===== config.mk =====
export PLATFORM = ihp-sg13g2
export DESIGN_NAME = wb_port_arbiter
export DESIGN_NICKNAME = d
export VERILOG_FILES = /design/src/rtl/wb_port_arbiter.sv
export SDC_FILE = /design/constraint.sdc
export NUM_CORES = 1
export LEC_CHECK = 0
export ABC_AREA = 1
export BUFFER_PORTS_ARGS = -buffer_cell sg13g2_buf_2
export CORE_UTILIZATION = 49
export DETAILED_ROUTE_END_ITERATION = 10
export GPL_ROUTABILITY_DRIVEN = 0
export PLACE_DENSITY = 0.74
export SLEW_MARGIN = 0
export SYNTH_ARGS = -nofsm -noshare
export SYNTH_HDL_FRONTEND = slang
export SYNTH_SLANG_ARGS = --single-unit

===== constraint.sdc =====
create_clock -name clk -period 1 [get_ports clk]
set_input_delay 0.05 -clock clk [delete_from_list [all_inputs] [get_ports clk]]
set_output_delay 0.05 -clock clk [all_outputs]
set_load 0.05 [all_outputs]

===== src/rtl/wb_port_arbiter.sv =====
// Two-requester writeback arbiter for the integer register-file write port.
// Tie policy: fixed priority (INT first) by default; define WB_ARB_RR_EN for round-robin.
module wb_port_arbiter #(
    parameter int unsigned DW         = 32,
    parameter int unsigned AW         = 5,
    parameter int unsigned STARVE_MAX = 4
) (
    input  logic          clk,
    input  logic          reset,
    input  logic          int_valid,
    output logic          int_ready,
    input  logic [AW-1:0] int_addr,
    input  logic [DW-1:0] int_data,
    input  logic          vec_valid,
    output logic          vec_ready,
    input  logic [AW-1:0] vec_addr,
    input  logic [DW-1:0] vec_data,
    output logic          D_en,
    output logic [AW-1:0] D_Addr,
    output logic [DW-1:0] D_Data,
    output logic          from_VEC,
    output logic [3:0]    starve_cnt
);

    localparam int unsigned CW = 4;
    localparam logic [CW-1:0] STARVE_LIM = CW'(STARVE_MAX);

    logic          int_hold_v;
    logic [AW-1:0] int_hold_addr;
    logic [DW-1:0] int_hold_data;
    logic          vec_hold_v;
    logic [AW-1:0] vec_hold_addr;
    logic [DW-1:0] vec_hold_data;

    logic both;
    logic starved;
    logic tie_vec;
    logic int_grant;
    logic vec_grant;
    // Which requester the starvation counter is tracking (1 = VEC).
    logic starve_vec;

`ifdef WB_ARB_RR_EN
    // Requester granted on the last two-way arbitration (1 = VEC).
    logic rr_last;

    always_ff @(posedge clk) begin
        if (reset) begin
            rr_last <= 1'b1;
        end else if (both) begin
            rr_last <= vec_grant;
        end
    end
`endif

    // Grant selection and ready generation.
    always_comb begin
        both    = int_hold_v & vec_hold_v;
        starved = both && (starve_cnt == STARVE_LIM);
`ifdef WB_ARB_RR_EN
        tie_vec = !rr_last;
`else
        tie_vec = 1'b0;
`endif
        if (both) begin
            vec_grant = starved ? starve_vec : tie_vec;
            int_grant = !vec_grant;
        end else begin
            vec_grant = vec_hold_v;
            int_grant = int_hold_v;
        end
        int_ready = !int_hold_v | int_grant;
        vec_ready = !vec_hold_v | vec_grant;
    end

    // Holding-register payloads need no reset; the valid bits qualify them.
    always_ff @(posedge clk) begin
        if (int_valid && int_ready) begin
            int_hold_addr <= int_addr;
            int_hold_data <= int_data;
        end
        if (vec_valid && vec_ready) begin
            vec_hold_addr <= vec_addr;
            vec_hold_data <= vec_data;
        end
    end

    always_ff @(posedge clk) begin
        if (reset) begin
            int_hold_v <= 1'b0;
            vec_hold_v <= 1'b0;
            D_en       <= 1'b0;
            D_Addr     <= '0;
            D_Data     <= '0;
            from_VEC   <= 1'b0;
            starve_cnt <= '0;
            starve_vec <= 1'b1;
        end else begin
            if (int_valid && int_ready) begin
                int_hold_v <= 1'b1;
            end else if (int_grant) begin
                int_hold_v <= 1'b0;
            end
            if (vec_valid && vec_ready) begin
                vec_hold_v <= 1'b1;
            end else if (vec_grant) begin
                vec_hold_v <= 1'b0;
            end

            // Writes to r0 consume the grant but never assert the enable.
            D_en <= 1'b0;
            if (int_grant) begin
                D_en     <= (int_hold_addr != '0);
                D_Addr   <= int_hold_addr;
                D_Data   <= int_hold_data;
                from_VEC <= 1'b0;
            end else if (vec_grant) begin
                D_en     <= (vec_hold_addr != '0);
                D_Addr   <= vec_hold_addr;
                D_Data   <= vec_hold_data;
                from_VEC <= 1'b1;
            end

            // Count consecutive losses of one requester while both are pending.
            if (!both) begin
                starve_cnt <= '0;
            end else if (starve_cnt == '0) begin
                starve_cnt <= CW'(1);
                starve_vec <= int_grant;
            end else if (vec_grant == starve_vec) begin
                starve_cnt <= '0;
            end else if (starve_cnt != STARVE_LIM) begin
                starve_cnt <= starve_cnt + CW'(1);
            end
        end
    end

endmodule


==> flow_summary.ini, run 1 <==
[outcome]
status = finished with violations
violations = fanout limit, setup timing

[setup_path]
critPathArrivalTime_ns = 1.17
path_max_fanout = 3
r2r-start = starve_cnt[0]
path_class = reg2out
required_ns = 0.95
rr_endpoint = D_Data[29]
cp-end-kind = output port
cp-start-kind = flop
rr_worst_depth = 8
r2r_slack_ns = -0.21

[clock_tree]
numCtsBuffers = 49
clk_path_buf_depth = 3
cts.htree.levels = 5
clk_latency_ns = 0.38
clkTransAtPathRegs_ns = 0.03
cts_tree = built
cts_sinks = 120
cts-root-buf = buf_8

[global_route]
grt_max_degree = 17
grt.total_usage = 0.107
antenna_found_initial = 0
grt_pass1_vias = 5393
grt_pass1_wl_um = 37700
grt_overflow_total = 0

[power_and_ir_drop]
power_w = 0.0157
cellLeakagePower_nw = 403
ir_drop_mv = 36.1
power.density_mw_per_mm2 = 936

[floorplanning]
die_h_um = 177
top_level_ports = 123
nWellTaps = 0
initial_core_util = 0.500
fp.dieW_um = 177
placementRows = 37
core_area_mm2 = 0.0198
die_area_mm2 = 0.0314

[layout]
stdcell_count = 976
area_delta_synth_final_pct = 69.6
nets = 1047
utilization = 0.848
fillCellCount = 558
drive_above_1_share = 0.401
num_antenna_cells = 0
postLayoutCellArea_mm2 = 0.0168

[placed_design]
place_area_mm2 = 0.0125
port_buffers = 122
place_hpwl_um = 15700
dp.cells = 821

[logic_synthesis]
ys_seq_area_frac = 0.593
synth_seq_cells = 120
yosysTopAreaCellShare = 0.593
synth.avg_cell_area_um2 = 18.5
post_synth_num_cell_types = 24
syn_inst = 535
synth_warnings = 1
synth.top_cells.by_area = dfrbpq_1 59%, a21oi_1 7.1%, mux2_1 6.8%, nand2_1 5.5%, o21ai_1 3.8%
synth.cell_area_mm2 = 0.00991
synth_area_leader_cell = dfrbpq_1

[sta]
setup_viol = 121
finalMaxSlewViolations = 0
final.min_clock_period_ns = 1.22
slew_headroom = 0.923
fin_skew_ns = 0.0188
rsz0062_at_grt = yes
drv_fanout = 1
holdWs_ns = 0.0781
fmax_mhz = 822
timing.final.ws_setup_ns = -0.217
fin_crit_sh = 1.22
worst_pin_slew_ns = 0.193
hold_viol = 0

[detailed_routing]
drtPass1Iterations = 5
top_layer_used = Metal5
first_iter_violations = 319
wl_metal2_um = 14900
route.metal4.wl_um = 1400
vias_per_cell = 5.36
drt_wl_total_um = 26100
antenna_left = 0
vias = 5235
drcViolationCount = 0
wl_per_cell_um = 26.7
wl_metal3_um = 9750

[worst_hold_path]
hp-class = in2reg
hold_start = int_valid
worstHoldPathCells = 5
min_to = int_hold_addr[0]

[run]
maxCapViolations = 0
==> layout make-up <==
class	count	area, um2	area share
clock inverters	8	43.5	0.00259
inverters	44	252	0.0150
clock buffers	50	1510	0.0900
tie cells	120	871	0.0518
repair buffers	299	4390	0.261
flip-flops and latches	120	5890	0.350
multi-input cells	335	3850	0.229
==> stage by stage <==
| step | setup WS [ns] | setup TNS [ns] |
|---|---|---|
| 2_1_floorplan | -0.328 | -20.90 |
| 3_3_place_gp | -0.0746 | -4.53 |
| 3_5_place_dp | -0.197 | -9.30 |
| 4_1_cts | -0.136 | -7.87 |
| 5_1_grt | -0.282 | -26.06 |
| 6_report | -0.217 | -20.58 |
==> registers in the layout, summed over array words and instances (netlist names) <==
| signal | flops |
|---|---|
| int_hold_addr | 5 |
| vec_hold_addr | 5 |
| D_Data | 32 |
| int_hold_v | 1 |
| starve_vec | 1 |
| from_VEC | 1 |
| vec_hold_data | 32 |
| D_Addr | 5 |
| starve_cnt | 4 |
| D_en | 1 |
| int_hold_data | 32 |
| vec_hold_v | 1 |
==> Yosys cell counts <==
master	count
nand2b_2	1
dfrbpq_1	120
nand2b_1	34
mux2_1	37
nand3_1	9
a21oi_1	78
tiehi	1
nor2_1	42
nor3_2	1
o21ai_1	41
nand4_1	2
buf_8	6
buf_1	13
inv_1	44
buf_2	8
mux2_2	2
nor2_2	1
nand2_2	2
nand3b_1	6
nor3_1	3
buf_4	4
xnor2_1	1
buf_16	4
nand2_1	75
==> worst max-delay path, stage by stage, from the launching register on <==
cell and delay [ns]:
dfrbpq_2 0.20, nor2_2 0.08, nand4_1 0.16, nand2b_2 0.19
buf_8 0.10, buf_16 0.08
==> per-layer routing <==
metal / global-route usage / vias up
Metal4: 0.00751 / 2
Metal2: 0.286 / 2402
Metal3: 0.150 / 204
Metal1: - / 2627
Metal5: 0 / -
==> cell families (layout without fill, tap and decap cells) <==
group | count (synthesis) | in the layout | share of synthesized area
AO/OA/AOI/OAI | 119 | 119 | 0.109
flip-flops | 120 | 120 | 0.593
multiplexers | 39 | 39 | 0.0718
other | 1 | 120 | 0.000733
XOR/XNOR | 1 | 1 | 0.00147
AND/OR/NAND/NOR | 176 | 176 | 0.144
buffers and inverters | 79 | 401 | 0.0795
==> layout by cell type, fill, tap and decap left out, drive strengths merged <==
master and count:
mux2 39, nand3b 6, nand2 77, dlygate4sd3 75, nor2 43, buf 274
nand2b 35, nand4 2, nor3 4, xnor2 1, o21ai 41, nand3 9
dfrbpq 120, inv 52, tiehi 120, a21oi 78
==> where the power goes <==
part / internal, W / switching, W
Sequential: 0.00693 / 0.000155
Clock: 0.00477 / 0.00194
Combinational: 0.000942 / 0.000990
==> worst max path at each step <==
stage,cells after the start,end,from,slack [ns]
floorplan,7,int_hold_addr[2],starve_cnt[0],-0.33
global placement,8,D_Data[2],starve_cnt[1],-0.07
detailed placement,8,D_Data[14],starve_cnt[1],-0.20
CTS,5,int_ready,starve_cnt[1],-0.14
global route,8,vec_hold_data[5],starve_cnt[1],-0.28
finish,5,int_ready,starve_cnt[1],-0.22
==> timing repair <==
action	in CTS	in global routing
gates cloned	0	0
endpoints found under the setup margin	114	121
pin swaps	19	21
resized for setup	82	101
endpoints found under the hold margin	80	0
hold buffers	75	0
setup buffers	11	17
No activity file was read; power rests on OpenSTA's default activity.
==> inputs of run 2 (changes only) <==
--- a/config.mk
+++ b/config.mk
@@ -5,12 +5,12 @@
 export SDC_FILE = /design/constraint.sdc
 export NUM_CORES = 1
 export LEC_CHECK = 0
-export ABC_AREA = 1
+export ABC_AREA = 0
 export BUFFER_PORTS_ARGS = -buffer_cell sg13g2_buf_2
 export CORE_UTILIZATION = 49
 export DETAILED_ROUTE_END_ITERATION = 10
 export GPL_ROUTABILITY_DRIVEN = 0
-export PLACE_DENSITY = 0.74
+export PLACE_DENSITY = 0.75
 export SLEW_MARGIN = 0
 export SYNTH_ARGS = -nofsm -noshare
 export SYNTH_HDL_FRONTEND = slang
==> run 2 against run 1 <==
  * Highest routed layer is now Metal4
  * Sequential power increased by 0.6%
  * Count of clock-buffer cells in the layout up 1
  * The flow still finishes with violations (fanout limit, setup timing)
  * Sequential cell count is the same
  * Largest cell class unchanged
  * Wire length down 20%
  * Critical endpoint is now vec_ready
  * Critical path type unchanged
  * First-iteration DRC count shrank 37%
==> flow_summary.ini, run 2 <==
[detailed_routing]
antenna_left = 0
vias_per_cell = 5.01
vias = 4151
wl_per_cell_um = 25.3
drt_wl_total_um = 20900
first_iter_violations = 201
drcViolationCount = 0
drtPass1Iterations = 4

[global_route]
grt_overflow_total = 0
grt_max_degree = 17
grt.total_usage = 0.0928
grt_pass1_vias = 4553
grt_pass1_wl_um = 31700
antenna_found_initial = 0

[sta]
fin_skew_ns = 0.00879
slew_headroom = 0.919
finalMaxSlewViolations = 0
final.min_clock_period_ns = 1.19
fmax_mhz = 844
drv_fanout = 1
rsz0062_at_grt = yes
tns_ns = -8.41
setup_viol = 108
hold_viol = 0
worst_pin_slew_ns = 0.204
timing.final.ws_setup_ns = -0.185
fin_crit_sh = 1.19

[floorplanning]
nWellTaps = 0
top_level_ports = 123
placementRows = 36
core_area_mm2 = 0.0188
fp.dieW_um = 174
die_h_um = 174
initial_core_util = 0.502
die_area_mm2 = 0.0302

[outcome]
status = finished with violations
violations = fanout limit, setup timing

[worst_hold_path]
hp-class = in2reg

[power_and_ir_drop]
cellLeakagePower_nw = 420
internal_power_w = 0.0101
power_w = 0.0124
p_seq_frac = 0.572
ir_drop_mv = 17.7
comb_power_share = 0.117
swShare = 0.187
power.share.clock = 0.311
power.density_mw_per_mm2 = 867
switchingPower_w = 0.00232

[layout]
final_cell_mix = 130 x buf_2, 120 x tiehi, 114 x dfrbpq_1, 86 x inv_1, 77 x dlygate4sd3_1
num_antenna_cells = 0
drive_above_1_share = 0.271
final_common_cell = buf_2
fillCellCount = 732
area_delta_synth_final_pct = 52.0
nets = 898
reg.largest.list = D_Data: 32 flops, int_hold_data: 32 flops, vec_hold_data: 32 flops

[clock_tree]
cts.htree.levels = 5
cts_tree = built
numCtsBuffers = 49
clk_latency_ns = 0.43
cts-root-buf = buf_4
cts_sinks = 120
clkTransAtPathRegs_ns = 0.04
clk_path_buf_depth = 3

[setup_path]
crit_slowest_cell = dfrbpq_2
cp.buffers_inverters = 2
critical_path.top_delay_family = buffers and inverters
cp-start-kind = flop
cp-end-kind = output port
path_max_fanout = 3
cpPeakStageDelay_ns = 0.19
cp_cell_sequence = or2_1 -> o21ai_1 -> buf_2 -> buf_8
critPathArrivalTime_ns = 1.14
path_class = reg2out
required_ns = 0.95

[logic_synthesis]
syn_inst = 412
synth_warnings = 1
synth_commonest_cells = 120 x dfrbpq_1, 78 x inv_1, 74 x mux2_1
ys_seq_area_frac = 0.623
synth.top_cells.by_area = dfrbpq_1 62%, mux2_1 14%, a221oi_1 5.7%, inv_1 4.5%, o21ai_1 3.7%
synth.most_common_cell = dfrbpq_1
synthFlopType = dfrbpq_1
synth_area_leader_cell = dfrbpq_1
synth_seq_cells = 120
yosysTopAreaCellShare = 0.623
post_synth_num_cell_types = 29
synth.cell_area_mm2 = 0.00944
synth.avg_cell_area_um2 = 22.9

[placed_design]
place_hpwl_um = 14300
port_buffers = 122

[run]
maxCapViolations = 0
-- run 2: cell count changes in the layout (fill, tap and decap cells not counted), sizes merged, moves of 3 or more --
| cell | change |
|---|---|
| nand3 | -6 |
| nand2b | -34 |
| mux2 | +35 |
| nand3b | -5 |
| nor3 | -3 |
| a21oi | -73 |
| a221oi | +37 |
| buf | -38 |
| nand2 | -73 |
| inv | +34 |
| nor2 | -37 |
| nor4 | +3 |
-- run 2: what timing repair did --
| item | CTS | global route |
|---|---|---|
| hold buffers | 77 | 0 |
| resized for setup | 44 | 19 |
| pin swaps | 6 | 12 |
| endpoints found under the setup margin | 115 | 118 |
| setup buffers | 26 | 4 |
| endpoints found under the hold margin | 83 | 0 |
-- run 2: layout make-up --
cell class | count | area (um2) | share of cell area
tie cells | 120 | 871 | 0.0607
clock buffers | 51 | 871 | 0.0607
multi-input cells | 189 | 2630 | 0.184
inverters | 78 | 425 | 0.0296
repair buffers | 262 | 3620 | 0.252
flip-flops and latches | 120 | 5890 | 0.410
clock inverters | 8 | 43.5 | 0.00303
-- run 2: worst register-to-register path, stage by stage (launching register included) --
cell and delay (ns):
dfrbpq_2 0.19, nor2b_2 0.12, buf_1 0.09, nand4_1 0.12, and2_2 0.15, buf_8 0.09
buf_16 0.08, a221oi_1 0.18
-- run 2: cell families (layout without fill, tap and decap cells) --
family / Yosys count / after routing / synth area share
buffers and inverters: 102 / 399 / 0.0992
multiplexers: 74 / 74 / 0.142
AND/OR/NAND/NOR: 28 / 28 / 0.0275
XOR/XNOR: 4 / 4 / 0.00615
flip-flops: 120 / 120 / 0.623
other: 1 / 120 / 0.000769
AO/OA/AOI/OAI: 83 / 83 / 0.102
-- run 2: through the flow --
step                instance area, um2  setup slack [ns]   util  hold WS, ns  instances
detailed placement               11500            -0.201  0.612        0.233        682
CTS                              14100            -0.175  0.750        0.152        826
finish                           14400            -0.185  0.763        0.175        828
global route                     14400            -0.251  0.763        0.143        828
global placement                 11500           -0.0602  0.612        0.237        682
floorplan                        10400            -0.580      -        0.153        531
-- run 2: metal layers --
metal	routed length, um	GRT usage
Metal5	0	0
Metal4	240	0.000299
Metal3	8300	0.135
Metal2	12400	0.250
-- run 2: path summary, 6_finish.rpt --
path,from,end,slack (ns),cells after the start
worst max-delay path,starve_cnt[3],vec_ready,-0.19,4
worst min-delay path,vec_data[14],vec_hold_data[14],0.17,3
worst max register to register,starve_cnt[2],D_Addr[2],-0.17,7
worst min register to register,vec_hold_data[22],D_Data[22],0.29,2
-- run 2: power groups by stage --
| stage | clock network, W | registers, W | logic, W |
|---|---|---|---|
| 6_report | 0.00387 | 0.00712 | 0.00146 |
| 5_1_grt | 0.00416 | 0.00716 | 0.00156 |
| 4_1_cts | 0.00389 | 0.00712 | 0.00139 |
| 3_5_place_dp | 0 | 0.00718 | 0.00112 |
| 3_3_place_gp | 0 | 0.00716 | 0.00110 |
| 2_1_floorplan | 0 | 0.00735 | 0.000572 |
==> inputs of run 3 (changes only) <==
--- a/config.mk
+++ b/config.mk
@@ -11,6 +11,7 @@
 export DETAILED_ROUTE_END_ITERATION = 10
 export GPL_ROUTABILITY_DRIVEN = 0
 export PLACE_DENSITY = 0.75
+export RECOVER_POWER = 100
 export SLEW_MARGIN = 0
 export SYNTH_ARGS = -nofsm -noshare
 export SYNTH_HDL_FRONTEND = slang
==> run 3 against run 2 <==
  * The run still ends with fanout limit, setup timing unresolved
  * Wire length down 0.35%
  * Combinational power about the same
  * Clock power about the same
  * Core utilization is 0.44 points lower
  * Design area fell by 0.58%
  * Clock skew barely moved
  * Global-route usage is the same
  * Sequential power barely moved
  * Critical endpoint is now D_Addr[2]
==> flow_summary.ini, run 3 (synthesized netlist as in run 2, its figures left out) <==
[placed_design]
place_area_mm2 = 0.0115
port_buffers = 122
place_hpwl_um = 14300
dpl_worst_slack_ns = -0.201

[global_route]
grt.total_usage = 0.0928
grt_overflow_total = 0
antenna_found_initial = 0
grt_max_degree = 17
grt_pass1_wl_um = 31700
grt_pass1_vias = 4553

[clock_tree]
cts_sinks = 120
cts.htree.levels = 5
clkTransAtPathRegs_ns = 0.04
clk_latency_ns = 0.43
clk_path_buf_depth = 3
cts-root-buf = buf_4
cts_tree = built
numCtsBuffers = 49

[setup_path]
crit_slowest_cell = dfrbpq_2
required_ns = 1.27
cp_cell_sequence = nor2b_2 -> buf_1 -> nand4_1 -> and2_2 -> buf_8 -> buf_16 -> a221oi_1
cp-end-kind = flop
cp.buffers_inverters = 3
critPathArrivalTime_ns = 1.44
cp-start-kind = flop
path_class = reg2reg
path_max_fanout = 8
critical_path.top_delay_family = simple AND/OR/NAND/NOR gates
cpPeakStageDelay_ns = 0.19

[sta]
fmax_mhz = 856
fin_skew_ns = 0.00853
timing.final.ws_setup_ns = -0.168
setup_viol = 108
worst_pin_slew_ns = 0.253
final.min_clock_period_ns = 1.17
slew_headroom = 0.899
finalMaxSlewViolations = 0
rsz0062_at_grt = yes
drv_fanout = 1
hold_viol = 0
fin_crit_sh = 1.17

[floorplanning]
core_area_mm2 = 0.0188
initial_core_util = 0.502
placementRows = 36
die_h_um = 174
nWellTaps = 0
top_level_ports = 123
die_area_mm2 = 0.0302
fp.dieW_um = 174

[layout]
postLayoutCellArea_mm2 = 0.0143
nets = 898
final_cell_mix = 120 x tiehi, 115 x dfrbpq_1, 92 x buf_2, 86 x inv_1, 77 x dlygate4sd3_1
area_delta_synth_final_pct = 51.1
drive_above_1_share = 0.222
final_common_cell = tiehi
reg.largest.list = D_Data: 32 flops, int_hold_data: 32 flops, vec_hold_data: 32 flops
utilization = 0.758
num_antenna_cells = 0

[detailed_routing]
drt_wl_total_um = 20900
drcViolationCount = 0
wl_metal2_um = 12300
antenna_left = 0
route.metal4.wl_um = 280
first_iter_violations = 219
vias = 4166
vias_per_cell = 5.03
drtPass1Iterations = 4
wl_per_cell_um = 25.2
wl_metal3_um = 8270

[power_and_ir_drop]
power.density_mw_per_mm2 = 870
cellLeakagePower_nw = 418
power_w = 0.0124
ir_drop_mv = 17.7

[run]
maxCapViolations = 0

[worst_hold_path]
hp-class = in2reg

[outcome]
violations = fanout limit, setup timing
status = finished with violations
## run 3: cell types whose count changed in the layout (fill, tap and decap cells not counted)
cell      change
buf_1        +38
buf_2        -38
buf_4         +1
buf_8         -1
dfrbpq_1      +1
dfrbpq_2      -1
nand2_1       +1
nand2_2       -1
## run 3: worst paths after layout
| kind | startpoint | endpoint | slack [ns] | depth (start not counted) |
|---|---|---|---|---|
| max | starve_cnt[2] | D_Addr[2] | -0.17 | 7 |
| min | vec_data[14] | vec_hold_data[14] | 0.17 | 3 |
| max reg2reg | starve_cnt[2] | D_Addr[2] | -0.17 | 7 |
| min reg2reg | vec_hold_data[22] | D_Data[22] | 0.29 | 2 |
## run 3: tightest hold or removal path, cell delays in order
cell and delay [ns]:
dlygate4sd3_1 0.34, buf_2 0.07, mux2_1 0.08
## run 3: layer usage
layer / global-route usage / up-vias / part of all wire
Metal1: - / 2223 / -
Metal2: 0.250 / 1881 / 0.59
Metal3: 0.135 / 62 / 0.40
Metal4: 0.000299 / 0 / 0.013
Metal5: 0 / - / 0
## run 3: what timing repair did
item / 4_1_cts / 5_1_grt
setup buffers: 26 / 4
gates cloned: 0 / 0
setup endpoints to repair: 115 / 118
endpoints found under the hold margin: 83 / 0
hold buffers: 77 / 0
pin swaps: 6 / 12
gates resized for setup: 44 / 19
## run 3: where the power goes
| part | switching [W] | internal [W] | total (W) |
|---|---|---|---|
| combinational | 0.000700 | 0.000726 | 0.00143 |
| clock | 0.00146 | 0.00242 | 0.00387 |
| sequential | 0.000167 | 0.00695 | 0.00712 |
## run 3: final cells by class
type | instances | area [um2]
Fill cell | 759 | 4540
Clock buffer | 51 | 871
Sequential cell | 120 | 5890
Tie cell | 120 | 871
Inverter | 78 | 425
Multi-Input combinational cell | 189 | 2630
Timing Repair Buffer | 262 | 3540
Clock inverter | 8 | 43.5
## run 3: per-stage QoR
step | setup TNS [ns] | hold WS [ns] | std cells
6_report | -9.14 | 0.175 | 828
5_1_grt | -17.10 | 0.143 | 828
4_1_cts | -6.61 | 0.152 | 826
3_5_place_dp | -6.65 | 0.233 | 682
3_3_place_gp | -1.84 | 0.237 | 682
2_1_floorplan | -44.26 | 0.153 | 531
